**src/rtl/pipe_pkg.sv**
```systemverilog
// Shared types for the elastic pipeline-stage register.
// Stage states and occupancy width.
package pipe_pkg;

    typedef enum logic [1:0] {
        EMPTY = 2'd0,
        ONE   = 2'd1,
        TWO   = 2'd2
    } state_t;

    localparam int OCC_W = 2;

endpackage

```
**src/rtl/pipe_stage_reg_if.sv**
```systemverilog
// Handshake bundle between a pipeline stage register and its neighbours.
// slave is the stage's view, master is the driving/observing side.
interface pipe_stage_reg_if
    import pipe_pkg::*;
#(
    parameter int CTRL_W = 20,
    parameter int DATA_W = 128
) ();

    logic              flush;
    logic              in_valid;
    logic              in_ready;
    logic [CTRL_W-1:0] in_ctrl;
    logic [DATA_W-1:0] in_data;
    logic              out_valid;
    logic              out_ready;
    logic [CTRL_W-1:0] out_ctrl;
    logic [DATA_W-1:0] out_data;
    logic [OCC_W-1:0]  occupancy;

    modport slave (
        input  flush, in_valid, in_ctrl, in_data, out_ready,
        output in_ready, out_valid, out_ctrl, out_data, occupancy
    );

    modport master (
        output flush, in_valid, in_ctrl, in_data, out_ready,
        input  in_ready, out_valid, out_ctrl, out_data, occupancy
    );

endinterface

```
**src/rtl/pipe_slot.sv**
```systemverilog
// One pipeline entry: valid + control + data with load and clear.
// Clear beats load and wipes control only; data is kept for bubbles.
module pipe_slot #(
    parameter int CTRL_W = 20,
    parameter int DATA_W = 128
) (
    input  logic              clk,
    input  logic              rst,
    input  logic              load,
    input  logic              clear,
    input  logic [CTRL_W-1:0] d_ctrl,
    input  logic [DATA_W-1:0] d_data,
    output logic              valid,
    output logic [CTRL_W-1:0] ctrl,
    output logic [DATA_W-1:0] data
);

    always_ff @(posedge clk or posedge rst) begin
        if (rst) begin
            valid <= 1'b0;
            ctrl  <= '0;
            data  <= '0;
        end else if (clear) begin
            valid <= 1'b0;
            ctrl  <= '0;
        end else if (load) begin
            valid <= 1'b1;
            ctrl  <= d_ctrl;
            data  <= d_data;
        end
    end

endmodule

```
**src/rtl/pipe_stage_reg.sv**
```systemverilog
// Elastic inter-stage register with optional skid entry and flush.
// Control reads as zero whenever no valid entry is presented.
module pipe_stage_reg
    import pipe_pkg::*;
#(
    parameter int CTRL_W = 20,
    parameter int DATA_W = 128,
    parameter bit SKID   = 1'b1
) (
    input logic             clk,
    input logic             rst,
    pipe_stage_reg_if.slave bus
);

    logic              accept;
    logic              rel;
    logic              main_load;
    logic              main_clear;
    logic              main_v;
    logic [CTRL_W-1:0] main_ctrl;
    logic [DATA_W-1:0] main_data;
    logic [CTRL_W-1:0] main_d_ctrl;
    logic [DATA_W-1:0] main_d_data;

    assign accept = bus.in_valid & bus.in_ready;
    assign rel    = main_v & bus.out_ready;

    assign bus.out_valid = main_v;
    assign bus.out_ctrl  = main_v ? main_ctrl : '0;
    assign bus.out_data  = main_data;

    pipe_slot #(.CTRL_W(CTRL_W), .DATA_W(DATA_W)) u_main (
        .clk    (clk),
        .rst    (rst),
        .load   (main_load),
        .clear  (main_clear),
        .d_ctrl (main_d_ctrl),
        .d_data (main_d_data),
        .valid  (main_v),
        .ctrl   (main_ctrl),
        .data   (main_data)
    );

    if (SKID) begin : g_skid
        state_t            state_q;
        state_t            state_d;
        logic              rdy_q;
        logic              skid_load;
        logic              skid_clear;
        logic              skid_v;
        logic [CTRL_W-1:0] skid_ctrl;
        logic [DATA_W-1:0] skid_data;

        pipe_slot #(.CTRL_W(CTRL_W), .DATA_W(DATA_W)) u_skid (
            .clk    (clk),
            .rst    (rst),
            .load   (skid_load),
            .clear  (skid_clear),
            .d_ctrl (bus.in_ctrl),
            .d_data (bus.in_data),
            .valid  (skid_v),
            .ctrl   (skid_ctrl),
            .data   (skid_data)
        );

        // in_ready is registered from the next state to cut the comb path
        always_ff @(posedge clk or posedge rst) begin
            if (rst) begin
                state_q <= EMPTY;
                rdy_q   <= 1'b1;
            end else begin
                state_q <= state_d;
                rdy_q   <= (state_d != TWO);
            end
        end

        always_comb begin
            state_d = state_q;
            if (bus.flush) begin
                state_d = EMPTY;
            end else begin
                case (state_q)
                    EMPTY: if (accept) state_d = ONE;
                    ONE: begin
                        if (accept && !rel)
                            state_d = TWO;
                        else if (!accept && rel)
                            state_d = EMPTY;
                    end
                    TWO: if (rel) state_d = ONE;
                    default: state_d = EMPTY;
                endcase
            end
        end

        always_comb begin
            main_load   = 1'b0;
            main_clear  = bus.flush;
            skid_load   = 1'b0;
            skid_clear  = bus.flush;
            main_d_ctrl = bus.in_ctrl;
            main_d_data = bus.in_data;
            case (state_q)
                EMPTY: main_load = accept;
                ONE: begin
                    main_load  = accept & rel;
                    skid_load  = accept & ~rel;
                    main_clear = bus.flush | (rel & ~accept);
                end
                TWO: begin
                    main_load   = rel;
                    skid_clear  = bus.flush | rel;
                    main_d_ctrl = skid_ctrl;
                    main_d_data = skid_data;
                end
                default: main_clear = 1'b1;
            endcase
        end

        assign bus.in_ready  = rdy_q;
        assign bus.occupancy = OCC_W'(main_v) + OCC_W'(skid_v);
    end else begin : g_single
        assign bus.in_ready  = ~main_v | bus.out_ready;
        assign main_load     = accept;
        assign main_clear    = bus.flush | (rel & ~accept);
        assign main_d_ctrl   = bus.in_ctrl;
        assign main_d_data   = bus.in_data;
        assign bus.occupancy = OCC_W'(main_v);
    end

endmodule

```
**src/flat_wrapper.sv**
```systemverilog
// flat-port wrapper written by rule: the top's interface ports become plain ports
module pipe_stage_reg_flat import pipe_pkg::*;
#(
    parameter int CTRL_W = 20,
    parameter int DATA_W = 128,
    parameter bit SKID   = 1'b1
)
  (clk, rst, bus_flush, bus_in_valid, bus_in_ctrl, bus_in_data, bus_out_ready, bus_in_ready, bus_out_valid, bus_out_ctrl, bus_out_data, bus_occupancy);
  pipe_stage_reg_if #(.CTRL_W(CTRL_W), .DATA_W(DATA_W)) bus_i ();
  input logic clk;
  input logic rst;
  input wire logic [$bits(bus_i.flush)-1:0] bus_flush;
  input wire logic [$bits(bus_i.in_valid)-1:0] bus_in_valid;
  input wire logic [$bits(bus_i.in_ctrl)-1:0] bus_in_ctrl;
  input wire logic [$bits(bus_i.in_data)-1:0] bus_in_data;
  input wire logic [$bits(bus_i.out_ready)-1:0] bus_out_ready;
  output wire logic [$bits(bus_i.in_ready)-1:0] bus_in_ready;
  output wire logic [$bits(bus_i.out_valid)-1:0] bus_out_valid;
  output wire logic [$bits(bus_i.out_ctrl)-1:0] bus_out_ctrl;
  output wire logic [$bits(bus_i.out_data)-1:0] bus_out_data;
  output wire logic [$bits(bus_i.occupancy)-1:0] bus_occupancy;
  assign bus_i.flush = bus_flush;
  assign bus_i.in_valid = bus_in_valid;
  assign bus_i.in_ctrl = bus_in_ctrl;
  assign bus_i.in_data = bus_in_data;
  assign bus_i.out_ready = bus_out_ready;
  assign bus_in_ready = bus_i.in_ready;
  assign bus_out_valid = bus_i.out_valid;
  assign bus_out_ctrl = bus_i.out_ctrl;
  assign bus_out_data = bus_i.out_data;
  assign bus_occupancy = bus_i.occupancy;
  pipe_stage_reg #(.CTRL_W(CTRL_W), .DATA_W(DATA_W), .SKID(SKID)) u_core (.clk(clk), .rst(rst), .bus(bus_i));
endmodule
```
**config.mk**
```make
export PLATFORM = ihp-sg13g2
export DESIGN_NAME = pipe_stage_reg_flat
export DESIGN_NICKNAME = d
export VERILOG_FILES = /design/src/rtl/pipe_pkg.sv /design/src/rtl/pipe_stage_reg_if.sv /design/src/rtl/pipe_slot.sv /design/src/rtl/pipe_stage_reg.sv /design/src/flat_wrapper.sv
export SDC_FILE = /design/constraint.sdc
export NUM_CORES = 1
export LEC_CHECK = 0
export BUFFER_PORTS_ARGS = -buffer_cell sg13g2_buf_2
export CAP_MARGIN = 20
export CORE_MARGIN = 25
export CORE_UTILIZATION = 50
export DETAILED_ROUTE_END_ITERATION = 10
export PLACE_DENSITY = 0.77
export SLEW_MARGIN = 5
export SYNTH_ARGS = -nofsm -noshare
export SYNTH_HDL_FRONTEND = slang
export SYNTH_SLANG_ARGS = --single-unit
```
**constraint.sdc**
```tcl
create_clock -name clk -period 6 [get_ports clk]
set_input_delay 0.3 -clock clk [delete_from_list [all_inputs] [get_ports clk]]
set_output_delay 0.3 -clock clk [all_outputs]
set_load 0.01 [all_outputs]
```
### Word level (Yosys, flattened, before mapping)

Cells that the tools add are included.
Widths: inputs -> output; s select.

* output and inout port bits: 152
* bits of input ports: 153
* bits in registers: 301

* multiplexer cells: 21
* eq/ne operators: 3
* add/subtract/negate cells: 1
* bitwise gates (word level): 11
* reduce and logical (&&, ||, !) cells: 10

Operator list (number)
* $mux 128: 1
* $mux 20: 6
* $mux 2: 5
* $mux 1: 6
* $pmux 2 s3: 1
* $and 1x1->1: 5
* $not 1->1: 4
* $reduce_and 2->1: 2
* $reduce_bool 2->1: 2
* $pmux 1 s3: 1
* $add 1x1->2: 1
* $eq 2x1->1 const B: 1
* $eq 2x2->1 const B: 1
* $logic_and 1x1->1: 2
* $logic_not 1->1: 2
* $logic_not 2->1: 1
* $ne 2x2->1 const B: 1
* $or 1x1->1: 2
* $pmux 1 s2: 1
* $reduce_or 2->1: 1

### Logic depth before layout (Yosys ltp)

Gate-level depths: netlist (run 1).

* depth in word-level cells: 8
* depth in mapped cells: 10
* mapped depth without buffers: 4

### By module

A second synthesis (run 1) with hierarchy kept.

* cells, all modules: 940
* area total of the unflattened synthesis: 25006.1 sq um

Modules (own cells, without submodules)
* pipe_slot: area each 10559.8 sq um, seq. area each 7299.3 sq um, instances 2, cells an instance 362
* pipe_stage_reg: area each 3886.4 sq um, seq. area each 147.0 sq um, instances 1, cells an instance 216

### Least setup slack after synthesis (run 1)

OpenSTA, ideal clock, no wires.

* kind: input to register
* start: input port bus_out_ready
* end: register u_core.g_skid.u_skid.data[100]
* slack: 4.755 ns
* stages on the path: 9
* arrival time: 1.123 ns
* cell sequence: and2_1 > buf_2 > a21o_1 > buf_2 > nand2b_1 > buf_4 > buf_16 > buf_16 > mux2_1

* cells in the longest elaborated chain, start to end: 5

RTL lines
* start, declared: RTL line flat_wrapper.sv:16 `input wire logic [$bits(bus_i.out_ready)-1:0] bus_out_ready;`
* $and 1x1->1 (*): RTL line pipe_stage_reg.sv:26 `assign rel = main_v & bus.out_ready;`
* $or 1x1->1 or $not 1->1 (tied branches): RTL line pipe_stage_reg.sv:112, pipe_stage_reg.sv:107
* $mux 1 or $and 1x1->1 (tied branches): RTL line pipe_stage_reg.sv:103, pipe_stage_reg.sv:107
* $not 1->1 (no line) or $mux 1 (tied branches)
* $reduce_and 2->1 (no line) (*)
* end signal, assigned: RTL line pipe_slot.sv:29 `data <= d_data;`
* end, declared: RTL line pipe_slot.sv:15 `output logic [DATA_W-1:0] data`

Every way passes the cells marked *; elsewhere a longest branch is shown, timed or not.
A chain may end at the register's enable or synchronous reset.

### Final worst setup path (run 1)

* start: register u_core.g_skid.state_q[1]
* end: register u_core.g_skid.u_skid.data[26]

* cells in the longest elaborated chain, start to end: 4

RTL lines
* start, declared: RTL line pipe_stage_reg.sv:45 `state_t state_q;`
* start signal, assigned: RTL line pipe_stage_reg.sv:72 `state_q <= state_d;`
* $eq 2x2->1: RTL line pipe_stage_reg.sv:103 `case (state_q)`
* $mux 1: RTL line pipe_stage_reg.sv:103
* $not 1->1 (no line)
* $reduce_and 2->1 (no line) (*)

Marked as above.

==> reports/metrics.sh, run 1 <==
OUTCOME='completed'
DETAILROUTE.WIRELENGTH.METAL4_UM=765
WORST_SETUP_HOLD_PATH_CLK_SLEW_NS=0.02
DRCVIOLATIONCOUNT=0
IR_WORST_VDD_V=0.00257
FIN_SETUP_TNS_NS=0
DETAIL_ROUTE.VIAS_PER_CELL=6.27
ANTENNA_FOUND_INITIAL=0
SYN_NETS=1128
CTS_MADE_BUFFERS=47
MOSTFREQUENTLAYOUTCELL='sg13g2_mux2_1'
WIRE_LENGTH_OF_THE_FIRST_GLOBAL_ROUTING_PASS_UM=71000
YOSYS_WARNS=1
NUM_TAP_CELLS=0
MIN-DELAY-PATH-CLASS='in -> reg'
FINAL_MIN_PERIOD_OVER_CLOCK_PERIOD_PCT=41.7
PLACE_CONGESTION=0.547
POST_CTS_RESIZE_COUNT=0
POST_ROUTE_TOTAL_POWER_mW=6.59
AREA_OF_THE_MAPPED_NETLIST_SQ_MM=0.0250
DRTPASS1ITERATIONS=4
FLOORPLAN.DIE.HEIGHT_UM=274
GRT_START_MAX_NET_PINS=9
SYN-MEAN-INSTANCE-AREA_SQ_UM=25.6
CLK_ROOT_BUFFER_CELL='sg13g2_buf_8'
DPL-INSTANCE-AREA_SQ_MM=0.0274
HOLDBUFCOUNTCTS=0
CLOCK_SKEW_NS=0.00538
COUNT_OF_UNIQUE_LIBRARY_CELLS_INSTANTIATED_BY_YOSYS=26
TIMING_MAX_TRANSITION_VIOLATIONS_FINAL=0
DRV_CAP=0
GLOBAL_ROUTE.OVERFLOW_TOTAL=0
POWER.DENSITY_mW_PER_MM2=224
CLK-INSERTION-DELAY-LATE_NS=0.30
WORST-ENDPOINT-REQUIRED_NS=6.18
FANOUT_VIOLATIONS=0
CTS_TREE='built'
RSZ0062_AT_GRT='false'
CTS.HTREE.LEVELS=3
DETAIL-ROUTE-ANTENNA-NETS=0
TIMING.CRITICAL_PATH.FANOUT_MAX=8
SYNTH-SEQ-CELLS=301
START_UTIL_PCT=51.2
ANTENNADIODECOUNT=0
DRIVE_GT1_SHARE_PCT=25.7
DRT-WIRELENGTH-PER-CELL_UM=34.7
NETS=1545
DIE_WIDTH_UM=274
SYNTH_CELLS=975
POST_DETAILED_ROUTING_WIRE_LENGTH_UM=48300
DRT-METAL2-WL_UM=26000
WORST_SLEW_MARGIN_REL_PCT=84.5
WORST_EP_ARRIVAL_TIME_NS=2.68
FMAX_GHz=0.400
CTS_NUM_SINKS=301
CRITICAL_PATH.STARTPOINT_TYPE='register'
DIE_AREA_SQ_MM=0.0748
LAYOUT-AREA-OVERHEAD-VS-SYNTH_PCT=18.0
REPORT.FINAL.SETUP_VIOL=0
GROUTE.USAGE.OVERALL_PCT=8.22
PORT_BUFFERS=304
YOSYS.AREA.TOP_TYPE='sg13g2_dfrbpq_1'
LAYOUT.CELL_AREA.NON_FILLER_SQ_MM=0.0295
SYNTH.YOSYS.SEQ_AREA_SHARE_PCT=59.0
FINALHOLDVIOLCOUNT=0
TIGHTEST_SLEW_NS=0.388
FLOORPLAN.ROWS=58
CLOCK_TREE.BUFFER_DEPTH=3
METAL3WIRELENGTH_UM=21600
CRITICAL_PATH.ENDPOINT_TYPE='register'
YOSYS_TOP_CELL_AREA_SHARE_PCT=59.0
LEAKAGE_DISSIPATION_nW=1460
FILLERS=2293
LAYOUT.CELLS.MOST_COMMON_LIST='384 x sg13g2_mux2_1, 304 x sg13g2_buf_2, 301 x sg13g2_dfrbpq_1, 140 x sg13g2_buf_1, 42 x sg13g2_nand2_1'
IOPINCOUNT=305
DRT_ITER0_MARKERS=506
DETAILEDPLACEMENTHPWL_UM=38700
FIRST_GLOBAL_VIAS=9556
CORE_REGION_AREA_SQ_MM=0.0488
WORSTSETUPPATHTYPE='reg -> reg'
CTS_POST_SETUP_BUFFERS_INSERTED=0
SYNTH.AREA.TOP_CELLS='sg13g2_dfrbpq_1 59%, sg13g2_mux2_1 28%, sg13g2_buf_16 2.0%, sg13g2_buf_8 1.7%, sg13g2_nand2_1 1.2%'
ROUTED-VIA-COUNT=8739
MIN_CYCLE_TIME_LAYOUT_NS=2.50
[flip-flops by register name, summed over array words and instances (netlist names)]
name,flops
u_core.g_skid.u_skid.ctrl,20
u_core.g_skid.state_q,2
u_core.g_skid.u_skid.data,128
u_core.u_main.data,128
u_core.bus.in_ready,1
u_core.u_main.valid,1
u_core.u_main.ctrl,20
u_core.g_skid.u_skid.valid,1
[stage by stage]
stage | worst slack (ns) | util, % | cells | hold WS, ns
3_5_place_dp | 3.42 | 56.2 | 1343 | 0.291
5_1_grt | 3.32 | 60.4 | 1393 | 0.113
3_3_place_gp | 3.48 | 56.2 | 1343 | 0.287
4_1_cts | 3.48 | 60.4 | 1393 | 0.111
6_report | 3.50 | 60.4 | 1393 | 0.146
2_1_floorplan | 0.416 | - | 975 | 0.274
[Yosys cell counts]
cell / instances
sg13g2_nand4_1: 1
sg13g2_buf_1: 33
sg13g2_a22oi_1: 1
sg13g2_xor2_1: 1
sg13g2_nand3_1: 3
sg13g2_and2_1: 21
sg13g2_a21o_1: 1
sg13g2_a21oi_2: 1
sg13g2_nor2b_2: 2
sg13g2_dfrbpq_1: 301
sg13g2_nor2_1: 23
sg13g2_a221oi_1: 20
sg13g2_o21ai_1: 2
sg13g2_mux2_1: 384
sg13g2_nor3_1: 21
sg13g2_buf_2: 8
sg13g2_inv_1: 26
sg13g2_a21oi_1: 24
sg13g2_and3_1: 20
sg13g2_nand2b_1: 3
sg13g2_nor4_2: 1
sg13g2_buf_4: 6
sg13g2_buf_16: 11
sg13g2_nor2b_1: 1
sg13g2_nand2_1: 42
sg13g2_buf_8: 18
[worst paths after layout]
check | from | to | slack (ns) | cells past startpoint
max in group asynchronous | rst | u_core.u_main.data[33] | 4.20 | 9
min in group asynchronous | rst | u_core.u_main.data[96] | 0.35 | 2
max reg2reg | u_core.g_skid.state_q[1] | u_core.g_skid.u_skid.data[26] | 3.50 | 9
max | u_core.g_skid.state_q[1] | u_core.g_skid.u_skid.data[26] | 3.50 | 9
min | bus_flush | u_core.g_skid.state_q[0] | 0.15 | 2
min reg2reg | u_core.g_skid.u_skid.ctrl[17] | u_core.g_skid.u_skid.ctrl[17] | 0.30 | 2
[kinds of logic after synthesis]
family | count (synthesis) | synth area share [%]
AOI/OAI and AO/OA | 49 | 2.26
DFF | 301 | 59.0
xor gates and xnor gates | 1 | 0.0581
buffers and inverters | 102 | 5.86
and+or+nand+nor | 138 | 4.92
muxes | 384 | 27.9
[cell type report]
class,count,area (sq um),area share [%]
timing repair buffer,444,3770,12.8
multi-input combinational,572,8770,29.8
sequential,301,14700,50.0
clock buffer,50,2050,6.95
inverter,26,142,0.480
[report_power, final]
group | internal, mW | switching, mW | total [mW]
Combinational | 0.618 | 0.418 | 1.04
Clock | 1.09 | 0.565 | 1.65
Sequential | 3.67 | 0.236 | 3.90
[critical path: stages, from the launching register on]
cell and delay, ns:
sg13g2_dfrbpq_1 0.24, sg13g2_nor2b_2 0.21, sg13g2_a21o_1 0.21, sg13g2_nand2b_1 0.26, sg13g2_buf_1 0.30, sg13g2_buf_1 0.25, sg13g2_buf_1 0.23, sg13g2_buf_1 0.22
sg13g2_buf_1 0.25, sg13g2_mux2_1 0.22
[layer usage]
| metal | track usage (%) | up-vias | part of all wire (%) |
|---|---|---|---|
| Metal5 | 0 | - | 0 |
| Metal4 | 0.151 | 0 | 1.6 |
| Metal3 | 13.1 | 113 | 45 |
| Metal2 | 20.4 | 4095 | 54 |
| Metal1 | - | 4531 | - |
Power figures use the tool's default switching activity.
==> run 2: changes to the inputs <==
--- a/config.mk
+++ b/config.mk
@@ -5,12 +5,13 @@
 export SDC_FILE = /design/constraint.sdc
 export NUM_CORES = 1
 export LEC_CHECK = 0
+export ABC_AREA = 1
 export BUFFER_PORTS_ARGS = -buffer_cell sg13g2_buf_2
 export CAP_MARGIN = 20
 export CORE_MARGIN = 25
-export CORE_UTILIZATION = 50
+export CORE_UTILIZATION = 56
 export DETAILED_ROUTE_END_ITERATION = 10
-export PLACE_DENSITY = 0.77
+export PLACE_DENSITY = 0.81
 export SLEW_MARGIN = 5
 export SYNTH_ARGS = -nofsm -noshare
 export SYNTH_HDL_FRONTEND = slang
==> constraint.sdc (replaced) <==
create_clock -name clk -period 2.4 [get_ports clk]
set_input_delay 0.12 -clock clk [delete_from_list [all_inputs] [get_ports clk]]
set_output_delay 0.12 -clock clk [all_outputs]
set_load 0.01 [all_outputs]
==> run 2 against run 1 <==
Via count up 50%; clock skew is 0.0029 ns higher; synthesized area up 8.3%; sequential share of layout area is 5.9 points lower; synthesized cell count is 73% higher; clock-buffer cell count did not move; cell count increased by 63%.
==> reports/metrics.sh, run 2 <==
CP_CELL_SEQUENCE='nand2_2 -> inv_2 -> nand3_1 -> nand2_2 -> buf_1 -> buf_1 -> buf_1 -> buf_1 -> buf_1 -> nand3_1 -> nand2_1'
NUM_TAP_CELLS=0  # unchanged
LAYOUT_TOP_REGISTERS='u_core.g_skid.u_skid.data: 128 flops, u_core.u_main.data: 128 flops'
MIN_CYCLE_TIME_LAYOUT_NS=1.91  # -0.592 ns
LAYOUT-AREA-OVERHEAD-VS-SYNTH_PCT=23.5
ANTENNA_FOUND_INITIAL=0  # unchanged
AREA_OF_THE_MAPPED_NETLIST_SQ_MM=0.0271  # +8.3%
WORSTSETUPPATHTYPE='reg -> reg'
WORST-ENDPOINT-REQUIRED_NS=2.57  # -3.61 ns
SYNTH.YOSYS.SEQ_AREA_SHARE_PCT=54.5  # -4.5 points
SYN_NETS=1841  # +63%
SETUP_SLACK_NS=0.492  # -3.01 ns
FANOUT_VIOLATIONS=0  # unchanged
PLACE_CONGESTION=0.572  # +4.7%
FINAL_MIN_PERIOD_OVER_CLOCK_PERIOD_PCT=79.5  # +38 points
IOPINCOUNT=305  # unchanged
FIN_SETUP_TNS_NS=0  # unchanged
CRITICAL_PATH.STARTPOINT_TYPE='register'
RSZ0062_AT_GRT='false'
POWER.DENSITY_mW_PER_MM2=442  # +98%
FLOORPLAN.ROWS=57  # -1.7%
COMBINED_AREA_OF_THE_MULTI_INPUT_LOGIC_CELLS_SQ_MM=0.00919  # +4.8%
OUTCOME='completed'
WORST_SLEW_MARGIN_REL_PCT=73.4  # -11 points
WORST_EP_ARRIVAL_TIME_NS=2.08  # -0.60 ns
POST_SYNTH_MOST_FREQUENT_CELLS='354 x sg13g2_nand2_1, 301 x sg13g2_dfrbpq_1, 176 x sg13g2_inv_1'
GLOBAL_ROUTE.OVERFLOW_TOTAL=0  # unchanged
CLK_ROOT_BUFFER_CELL='sg13g2_buf_8'
POST_ROUTE_TOTAL_POWER_mW=14.8  # +120%
ANTENNADIODECOUNT=0  # unchanged
DIE_AREA_SQ_MM=0.0728  # -2.7%
TIGHTEST_SLEW_NS=0.666  # +0.278 ns
FILLERS=2070  # -9.7%
CTS_POST_SETUP_BUFFERS_INSERTED=0  # unchanged
SYNTH-SEQ-CELLS=301  # unchanged
LAYOUT.CELL_AREA.NON_FILLER_SQ_MM=0.0334  # +13%
YOSYS_MOST_USED_DFF='sg13g2_dfrbpq_1'
GROUTE.USAGE.OVERALL_PCT=10.4  # +2.2 points
DRT_ITER0_MARKERS=835  # +65%
DRV_CAP=0  # unchanged
WIRE_LENGTH_OF_THE_FIRST_GLOBAL_ROUTING_PASS_UM=89700  # +26%
MAXIMUM_SINGLE_STAGE_DELAY_ON_THE_CRITICAL_PATH_NS=0.22  # -0.08 ns
TIMING_MAX_TRANSITION_VIOLATIONS_FINAL=0  # unchanged
WORST_HOLD_SLACK_NS=0.0188  # -0.127 ns
DETAIL-ROUTE-ANTENNA-NETS=0  # unchanged
METAL3WIRELENGTH_UM=26400  # +22%
SYN-MEAN-INSTANCE-AREA_SQ_UM=16.0  # -37%
DETAILROUTE.WIRELENGTH.METAL4_UM=2220  # +190%
DPL-INSTANCE-AREA_SQ_MM=0.0295  # +7.4%
YOSYS_TOP_CELL_AREA_SHARE_PCT=54.5  # -4.5 points
FIN_UTIL_PCT=70.7  # +10 points
POST_DETAILED_ROUTING_WIRE_LENGTH_UM=60500  # +25%
POST_PLACE_WORST_SLACK_NS=0.540  # -2.88 ns
PLACE.DETAILED.INSTANCES=2109  # +57%
DETAILEDPLACEMENTHPWL_UM=45000  # +16%
MOSTFREQUENTLAYOUTCELL='sg13g2_nand2_1'
FMAX_GHz=0.524  # +31%
CRITICAL_PATH.ENDPOINT_TYPE='register'
DRT-WIRELENGTH-PER-CELL_UM=26.6  # -23%
CRIT_TOP_CELL='sg13g2_buf_1'
SYNTH.AREA.TOP_CELLS='sg13g2_dfrbpq_1 54%, sg13g2_nand2_1 9.5%, sg13g2_nand3_1 5.8%, sg13g2_o21ai_1 5.7%, sg13g2_nand2_2 4.9%'
CRITPATHSLOWESTCELL='sg13g2_dfrbpq_1'
CTS_TREE='built'
CTS.HTREE.LEVELS=3  # unchanged
YOSYSMOSTFREQUENTCELL='sg13g2_nand2_1'
FINALHOLDVIOLCOUNT=0  # unchanged
YOSYS.AREA.TOP_TYPE='sg13g2_dfrbpq_1'
CLOCK_SKEW_NS=0.00833  # +0.00295 ns
CORE_REGION_AREA_SQ_MM=0.0473  # -3.2%
SYNTH_CELLS=1688  # +73%
ROUTED-VIA-COUNT=13100  # +50%
COUNT_OF_UNIQUE_LIBRARY_CELLS_INSTANTIATED_BY_YOSYS=17  # -35%
WORST_SETUP_HOLD_PATH_CLK_SLEW_NS=0.03  # about the same
CLK-INSERTION-DELAY-LATE_NS=0.31  # about the same
DRTPASS1ITERATIONS=5  # +1
DRT-METAL2-WL_UM=31900  # +23%
MIN-DELAY-PATH-CLASS='in -> reg'
LEAKAGE_DISSIPATION_nW=1140  # -21%
CLOCK_TREE.BUFFER_DEPTH=3  # unchanged
DIE_WIDTH_UM=270  # -1.4%
DETAIL_ROUTE.VIAS_PER_CELL=5.76  # -8.1%
DRCVIOLATIONCOUNT=0  # unchanged
CTS_NUM_SINKS=301  # unchanged
FIRST_GLOBAL_VIAS=13100  # +37%
PORT_BUFFERS=304  # unchanged
FLOORPLAN.DIE.HEIGHT_UM=270  # -1.4%
IR_WORST_VDD_V=0.0107  # +320%
DRIVE_GT1_SHARE_PCT=22.2  # -3.5 points
NETS=2427  # +57%
TIMING.CRITICAL_PATH.FANOUT_MAX=8  # unchanged
YOSYS_WARNS=1  # unchanged
FINAL_CELLS=2275  # +63%
START_UTIL_PCT=57.2  # +6.1 points
SEQCELLAREA_SQ_MM=0.0147  # unchanged
CTS_MADE_BUFFERS=47  # unchanged
LAYOUT.CELLS.MOST_COMMON_LIST='354 x sg13g2_nand2_1, 323 x sg13g2_buf_2, 301 x sg13g2_dfrbpq_1, 218 x sg13g2_buf_1, 175 x sg13g2_inv_1'
REPORT.FINAL.SETUP_VIOL=0  # unchanged
GRT_START_MAX_NET_PINS=9  # unchanged
[run 2: cell types whose count changed in the layout (fill, tap and decap cells not counted), sizes merged, moves of 3 or more]
cell,delta
and3,-20
a21oi,+106
nand2b,-3
o21ai,+167
nand3,+169
inv,+154
mux2,-384
buf,+99
dlygate4sd3,+116
nor2,+111
nand2,+435
and2,-21
nor3,-21
a221oi,-20
[run 2: layer usage]
layer | vias to the layer above | share of wire [%] | global-route usage (%)
Metal4 | 2 | 3.7 | 0.236
Metal2 | 6000 | 53 | 25.6
Metal3 | 345 | 44 | 16.7
Metal1 | 6767 | - | -
Metal5 | - | 0.015 | 0
[run 2: worst paths after layout]
kind / from / end / slack, ns / cells after the start
setup / recovery: u_core.u_main.valid / u_core.u_main.data[118] / 0.49 / 11
hold / removal: bus_in_data[17] / u_core.g_skid.u_skid.data[17] / 0.02 / 3
setup reg to reg: u_core.u_main.valid / u_core.u_main.data[118] / 0.49 / 11
hold reg to reg: u_core.u_main.data[10] / u_core.u_main.data[10] / 0.28 / 2
max in group asynchronous: rst / u_core.u_main.data[63] / 1.52 / 6
min in group asynchronous: rst / u_core.u_main.data[126] / 0.19 / 3
[run 2: what timing repair did]
action | CTS | global route
resized for setup | 0 | 0
hold endpoints to repair | 102 | 16
hold buffers | 100 | 16
endpoints found under the setup margin | 0 | 0
[run 2: logic make-up after synthesis]
logic type             Yosys count  share of synthesized area (%)
AND/OR/NAND/NOR                784                           23.9
buffers and inverters          302                           11.5
flip-flops                     301                           54.5
AO/OA/AOI/OAI                  300                           10.1
XOR/XNOR                         1                         0.0536
[run 2: area by class of cell]
type | count | share of cell area [%]
multi-input combinational | 1085 | 27.5
sequential | 301 | 44.1
clock buffer | 50 | 6.14
timing repair buffer | 659 | 19.3
inverter | 180 | 2.97
[run 2: report_power, final]
| group | total [mW] | internal [mW] | switching (mW) |
|---|---|---|---|
| registers | 8.38 | 8.01 | 0.368 |
| clock network | 4.17 | 2.72 | 1.45 |
| logic | 2.24 | 0.966 | 1.27 |
| total | 14.8 | 11.7 | 3.09 |
[run 2: worst max-delay path: cells and delay by family, from the launching register on]
| family | cells | cell delay (ns) |
|---|---|---|
| buffers and inverters | 6 | 1.02 |
| DFF | 1 | 0.22 |
| and+or+nand+nor | 5 | 0.53 |
==> run 3: changes to the inputs <==
--- a/config.mk
+++ b/config.mk
@@ -5,13 +5,13 @@
 export SDC_FILE = /design/constraint.sdc
 export NUM_CORES = 1
 export LEC_CHECK = 0
-export ABC_AREA = 1
+export ABC_AREA = 0
 export BUFFER_PORTS_ARGS = -buffer_cell sg13g2_buf_2
 export CAP_MARGIN = 20
 export CORE_MARGIN = 25
-export CORE_UTILIZATION = 56
+export CORE_UTILIZATION = 50
 export DETAILED_ROUTE_END_ITERATION = 10
-export PLACE_DENSITY = 0.81
+export PLACE_DENSITY = 0.77
 export SLEW_MARGIN = 5
 export SYNTH_ARGS = -nofsm -noshare
 export SYNTH_HDL_FRONTEND = slang
==> constraint.sdc (replaced) <==
create_clock -name clk -period 1.6 [get_ports clk]
set_input_delay 0.08 -clock clk [delete_from_list [all_inputs] [get_ports clk]]
set_output_delay 0.08 -clock clk [all_outputs]
set_load 0.01 [all_outputs]
==> run 3 against run 2 <==
First-iteration DRC count down 43%; wire length down 10%; largest cell class unchanged; largest power group unchanged; die area up 2.8%.
==> reports/metrics.sh, run 3 (synthesis gave the netlist of run 1 again) <==
DETAILEDPLACEMENTHPWL_UM=39200  # -13%
IR_WORST_VDD_V=0.0119  # +11%
TIGHTEST_SLEW_NS=0.276  # -0.390 ns
MIN_CYCLE_TIME_LAYOUT_NS=1.44  # -0.466 ns
SEQCELLAREA_SQ_MM=0.0147  # unchanged
RSZ0062_AT_GRT='false'
DRCVIOLATIONCOUNT=0  # unchanged
REPORT.FINAL.SETUP_VIOL=0  # unchanged
PORT_BUFFERS=304  # unchanged
OUTCOME='completed'
LEAKAGE_DISSIPATION_nW=1360  # +19%
POST_DETAILED_ROUTING_WIRE_LENGTH_UM=54300  # -10%
CRITICAL_PATH.STARTPOINT_TYPE='register'
DRT_ITER0_MARKERS=478  # -43%
FINALHOLDVIOLCOUNT=0  # unchanged
WIRE_LENGTH_OF_THE_FIRST_GLOBAL_ROUTING_PASS_UM=79400  # -11%
SETUP_SLACK_NS=0.158  # -0.334 ns
LAYOUT_TOP_REGISTERS='u_core.g_skid.u_skid.data: 128 flops, u_core.u_main.data: 128 flops'
CLOCK_TREE.BUFFER_DEPTH=3  # unchanged
LAYOUT-AREA-OVERHEAD-VS-SYNTH_PCT=29.7
PLACE_CONGESTION=0.550  # -3.9%
CTS.HTREE.LEVELS=3  # unchanged
DETAIL-ROUTE-ANTENNA-NETS=0  # unchanged
MIN-DELAY-PATH-CLASS='in -> reg'
FINAL_MIN_PERIOD_OVER_CLOCK_PERIOD_PCT=90.1  # +11 points
DRT-WIRELENGTH-PER-CELL_UM=34.6  # +30%
DIE_WIDTH_UM=274  # +1.4%
GLOBAL_ROUTE.OVERFLOW_TOTAL=0  # unchanged
ANTENNA_FOUND_INITIAL=0  # unchanged
COMBINED_AREA_OF_THE_MULTI_INPUT_LOGIC_CELLS_SQ_MM=0.00878  # -4.5%
POWER.DENSITY_mW_PER_MM2=778  # +76%
CRITICAL_PATH.ENDPOINT_TYPE='register'
IOPINCOUNT=305  # unchanged
DRIVE_GT1_SHARE_PCT=25.8  # +3.6 points
LAYOUT.CELLS.MOST_COMMON_LIST='384 x sg13g2_mux2_1, 332 x sg13g2_buf_2, 301 x sg13g2_dfrbpq_1, 150 x sg13g2_dlygate4sd3_1, 121 x sg13g2_buf_1'
ROUTED-VIA-COUNT=9578  # -27%
GROUTE.USAGE.OVERALL_PCT=9.28  # -1.1 points
CLOCK_SKEW_NS=0.00669  # -0.00163 ns
FLOORPLAN.ROWS=58  # +1.8%
ANTENNADIODECOUNT=0  # unchanged
WORST_EP_ARRIVAL_TIME_NS=1.61  # -0.47 ns
TIMING_MAX_TRANSITION_VIOLATIONS_FINAL=0  # unchanged
NETS=1721  # -29%
FILLERS=1984  # -4.2%
FIN_UTIL_PCT=66.3  # -4.4 points
FIN_SETUP_TNS_NS=0  # unchanged
CTS_TREE='built'
MOSTFREQUENTLAYOUTCELL='sg13g2_mux2_1'
DETAIL_ROUTE.VIAS_PER_CELL=6.10  # +5.9%
DPL-INSTANCE-AREA_SQ_MM=0.0279  # -5.4%
GRT_START_MAX_NET_PINS=9  # unchanged
TIMING.CRITICAL_PATH.FANOUT_MAX=8  # unchanged
DIE_AREA_SQ_MM=0.0748  # +2.8%
FLOORPLAN.DIE.HEIGHT_UM=274  # +1.4%
CTS_MADE_BUFFERS=47  # unchanged
FIRST_GLOBAL_VIAS=10400  # -21%
POST_ROUTE_TOTAL_POWER_mW=25.2  # +71%
WORST_SLEW_MARGIN_REL_PCT=89.0  # +16 points
FANOUT_VIOLATIONS=0  # unchanged
FMAX_GHz=0.693  # +32%
CLK_ROOT_BUFFER_CELL='sg13g2_buf_8'
CTS_NUM_SINKS=301  # unchanged
START_UTIL_PCT=51.2  # -6.1 points
DRV_CAP=0  # unchanged
CLK-INSERTION-DELAY-LATE_NS=0.31  # about the same
LAYOUT.CELL_AREA.NON_FILLER_SQ_MM=0.0324  # -3.1%
WORSTSETUPPATHTYPE='reg -> reg'
DRTPASS1ITERATIONS=4  # -1
POST_PLACE_WORST_SLACK_NS=0.0948  # -0.446 ns
NUM_TAP_CELLS=0  # unchanged
WORST-ENDPOINT-REQUIRED_NS=1.76  # -0.81 ns
WORST_SETUP_HOLD_PATH_CLK_SLEW_NS=0.03  # about the same
CORE_REGION_AREA_SQ_MM=0.0488  # +3.3%
==> run 3: changes by cell type in the layout (fill, tap and decap cells not counted), moves of 21 or more <==
| cell | delta |
|---|---|
| sg13g2_nor2_1 | -109 |
| sg13g2_o21ai_1 | -167 |
| sg13g2_buf_1 | -97 |
| sg13g2_nand2_2 | -123 |
| sg13g2_dlygate4sd3_1 | +34 |
| sg13g2_mux2_1 | +384 |
| sg13g2_nand3_1 | -169 |
| sg13g2_inv_1 | -150 |
| sg13g2_nor3_1 | +21 |
| sg13g2_nand2_1 | -312 |
| sg13g2_a21oi_1 | -107 |
==> run 3: metrics by stage <==
stage,std cells,hold WS (ns)
2_1_floorplan,975,0.133
3_3_place_gp,1368,0.227
3_5_place_dp,1368,0.229
4_1_cts,1567,0.00160
5_1_grt,1569,0.0888
6_report,1569,0.121
==> run 3: worst max-delay path, stage by stage, from the launching register on <==
cell             delay (ns)
sg13g2_dfrbpq_1        0.23
sg13g2_and2_2          0.16
sg13g2_nand3_1         0.15
sg13g2_buf_2           0.15
sg13g2_buf_1           0.11
sg13g2_buf_1           0.13
sg13g2_buf_1           0.15
sg13g2_and3_1          0.12
sg13g2_nor3_1          0.10
==> run 3: routing by layer <==
layer	routed length, um	global-route usage, %
Metal5	0	0
Metal4	1390	0.342
Metal3	23400	14.4
Metal2	29500	23.4
==> run 3: repair_timing <==
item / CTS / global route
hold buffers: 149 / 1
gates resized for setup: 0 / 3
endpoints found under the setup margin: 0 / 19
hold endpoints to repair: 151 / 1
setup buffers: 0 / 1
==> run 3: layout make-up <==
| class | count | share of cell area, % |
|---|---|---|
| flip-flops and latches | 301 | 45.5 |
| inverters | 26 | 0.476 |
| repair buffers | 620 | 20.6 |
| clock buffers | 50 | 6.33 |
| multi-input cells | 572 | 27.1 |
==> run 3: worst paths after layout <==
check	from	end	slack, ns	cells after the start
max	u_core.u_main.valid	u_core.u_main.ctrl[16]	0.16	8
min	bus_out_ready	u_core.g_skid.state_q[1]	0.12	4
max reg2reg	u_core.u_main.valid	u_core.u_main.ctrl[16]	0.16	8
min reg2reg	u_core.g_skid.u_skid.ctrl[12]	u_core.g_skid.u_skid.ctrl[12]	0.30	2
max in group asynchronous	rst	u_core.u_main.data[61]	0.54	6
min in group asynchronous	rst	u_core.g_skid.u_skid.data[53]	0.42	3
==> run 3: where the power goes <==
group | internal, mW | total (mW) | switching, mW
logic | 2.57 | 4.25 | 1.68
registers | 13.7 | 14.7 | 0.960
clock network | 4.08 | 6.26 | 2.18
total | 20.4 | 25.2 | 4.82
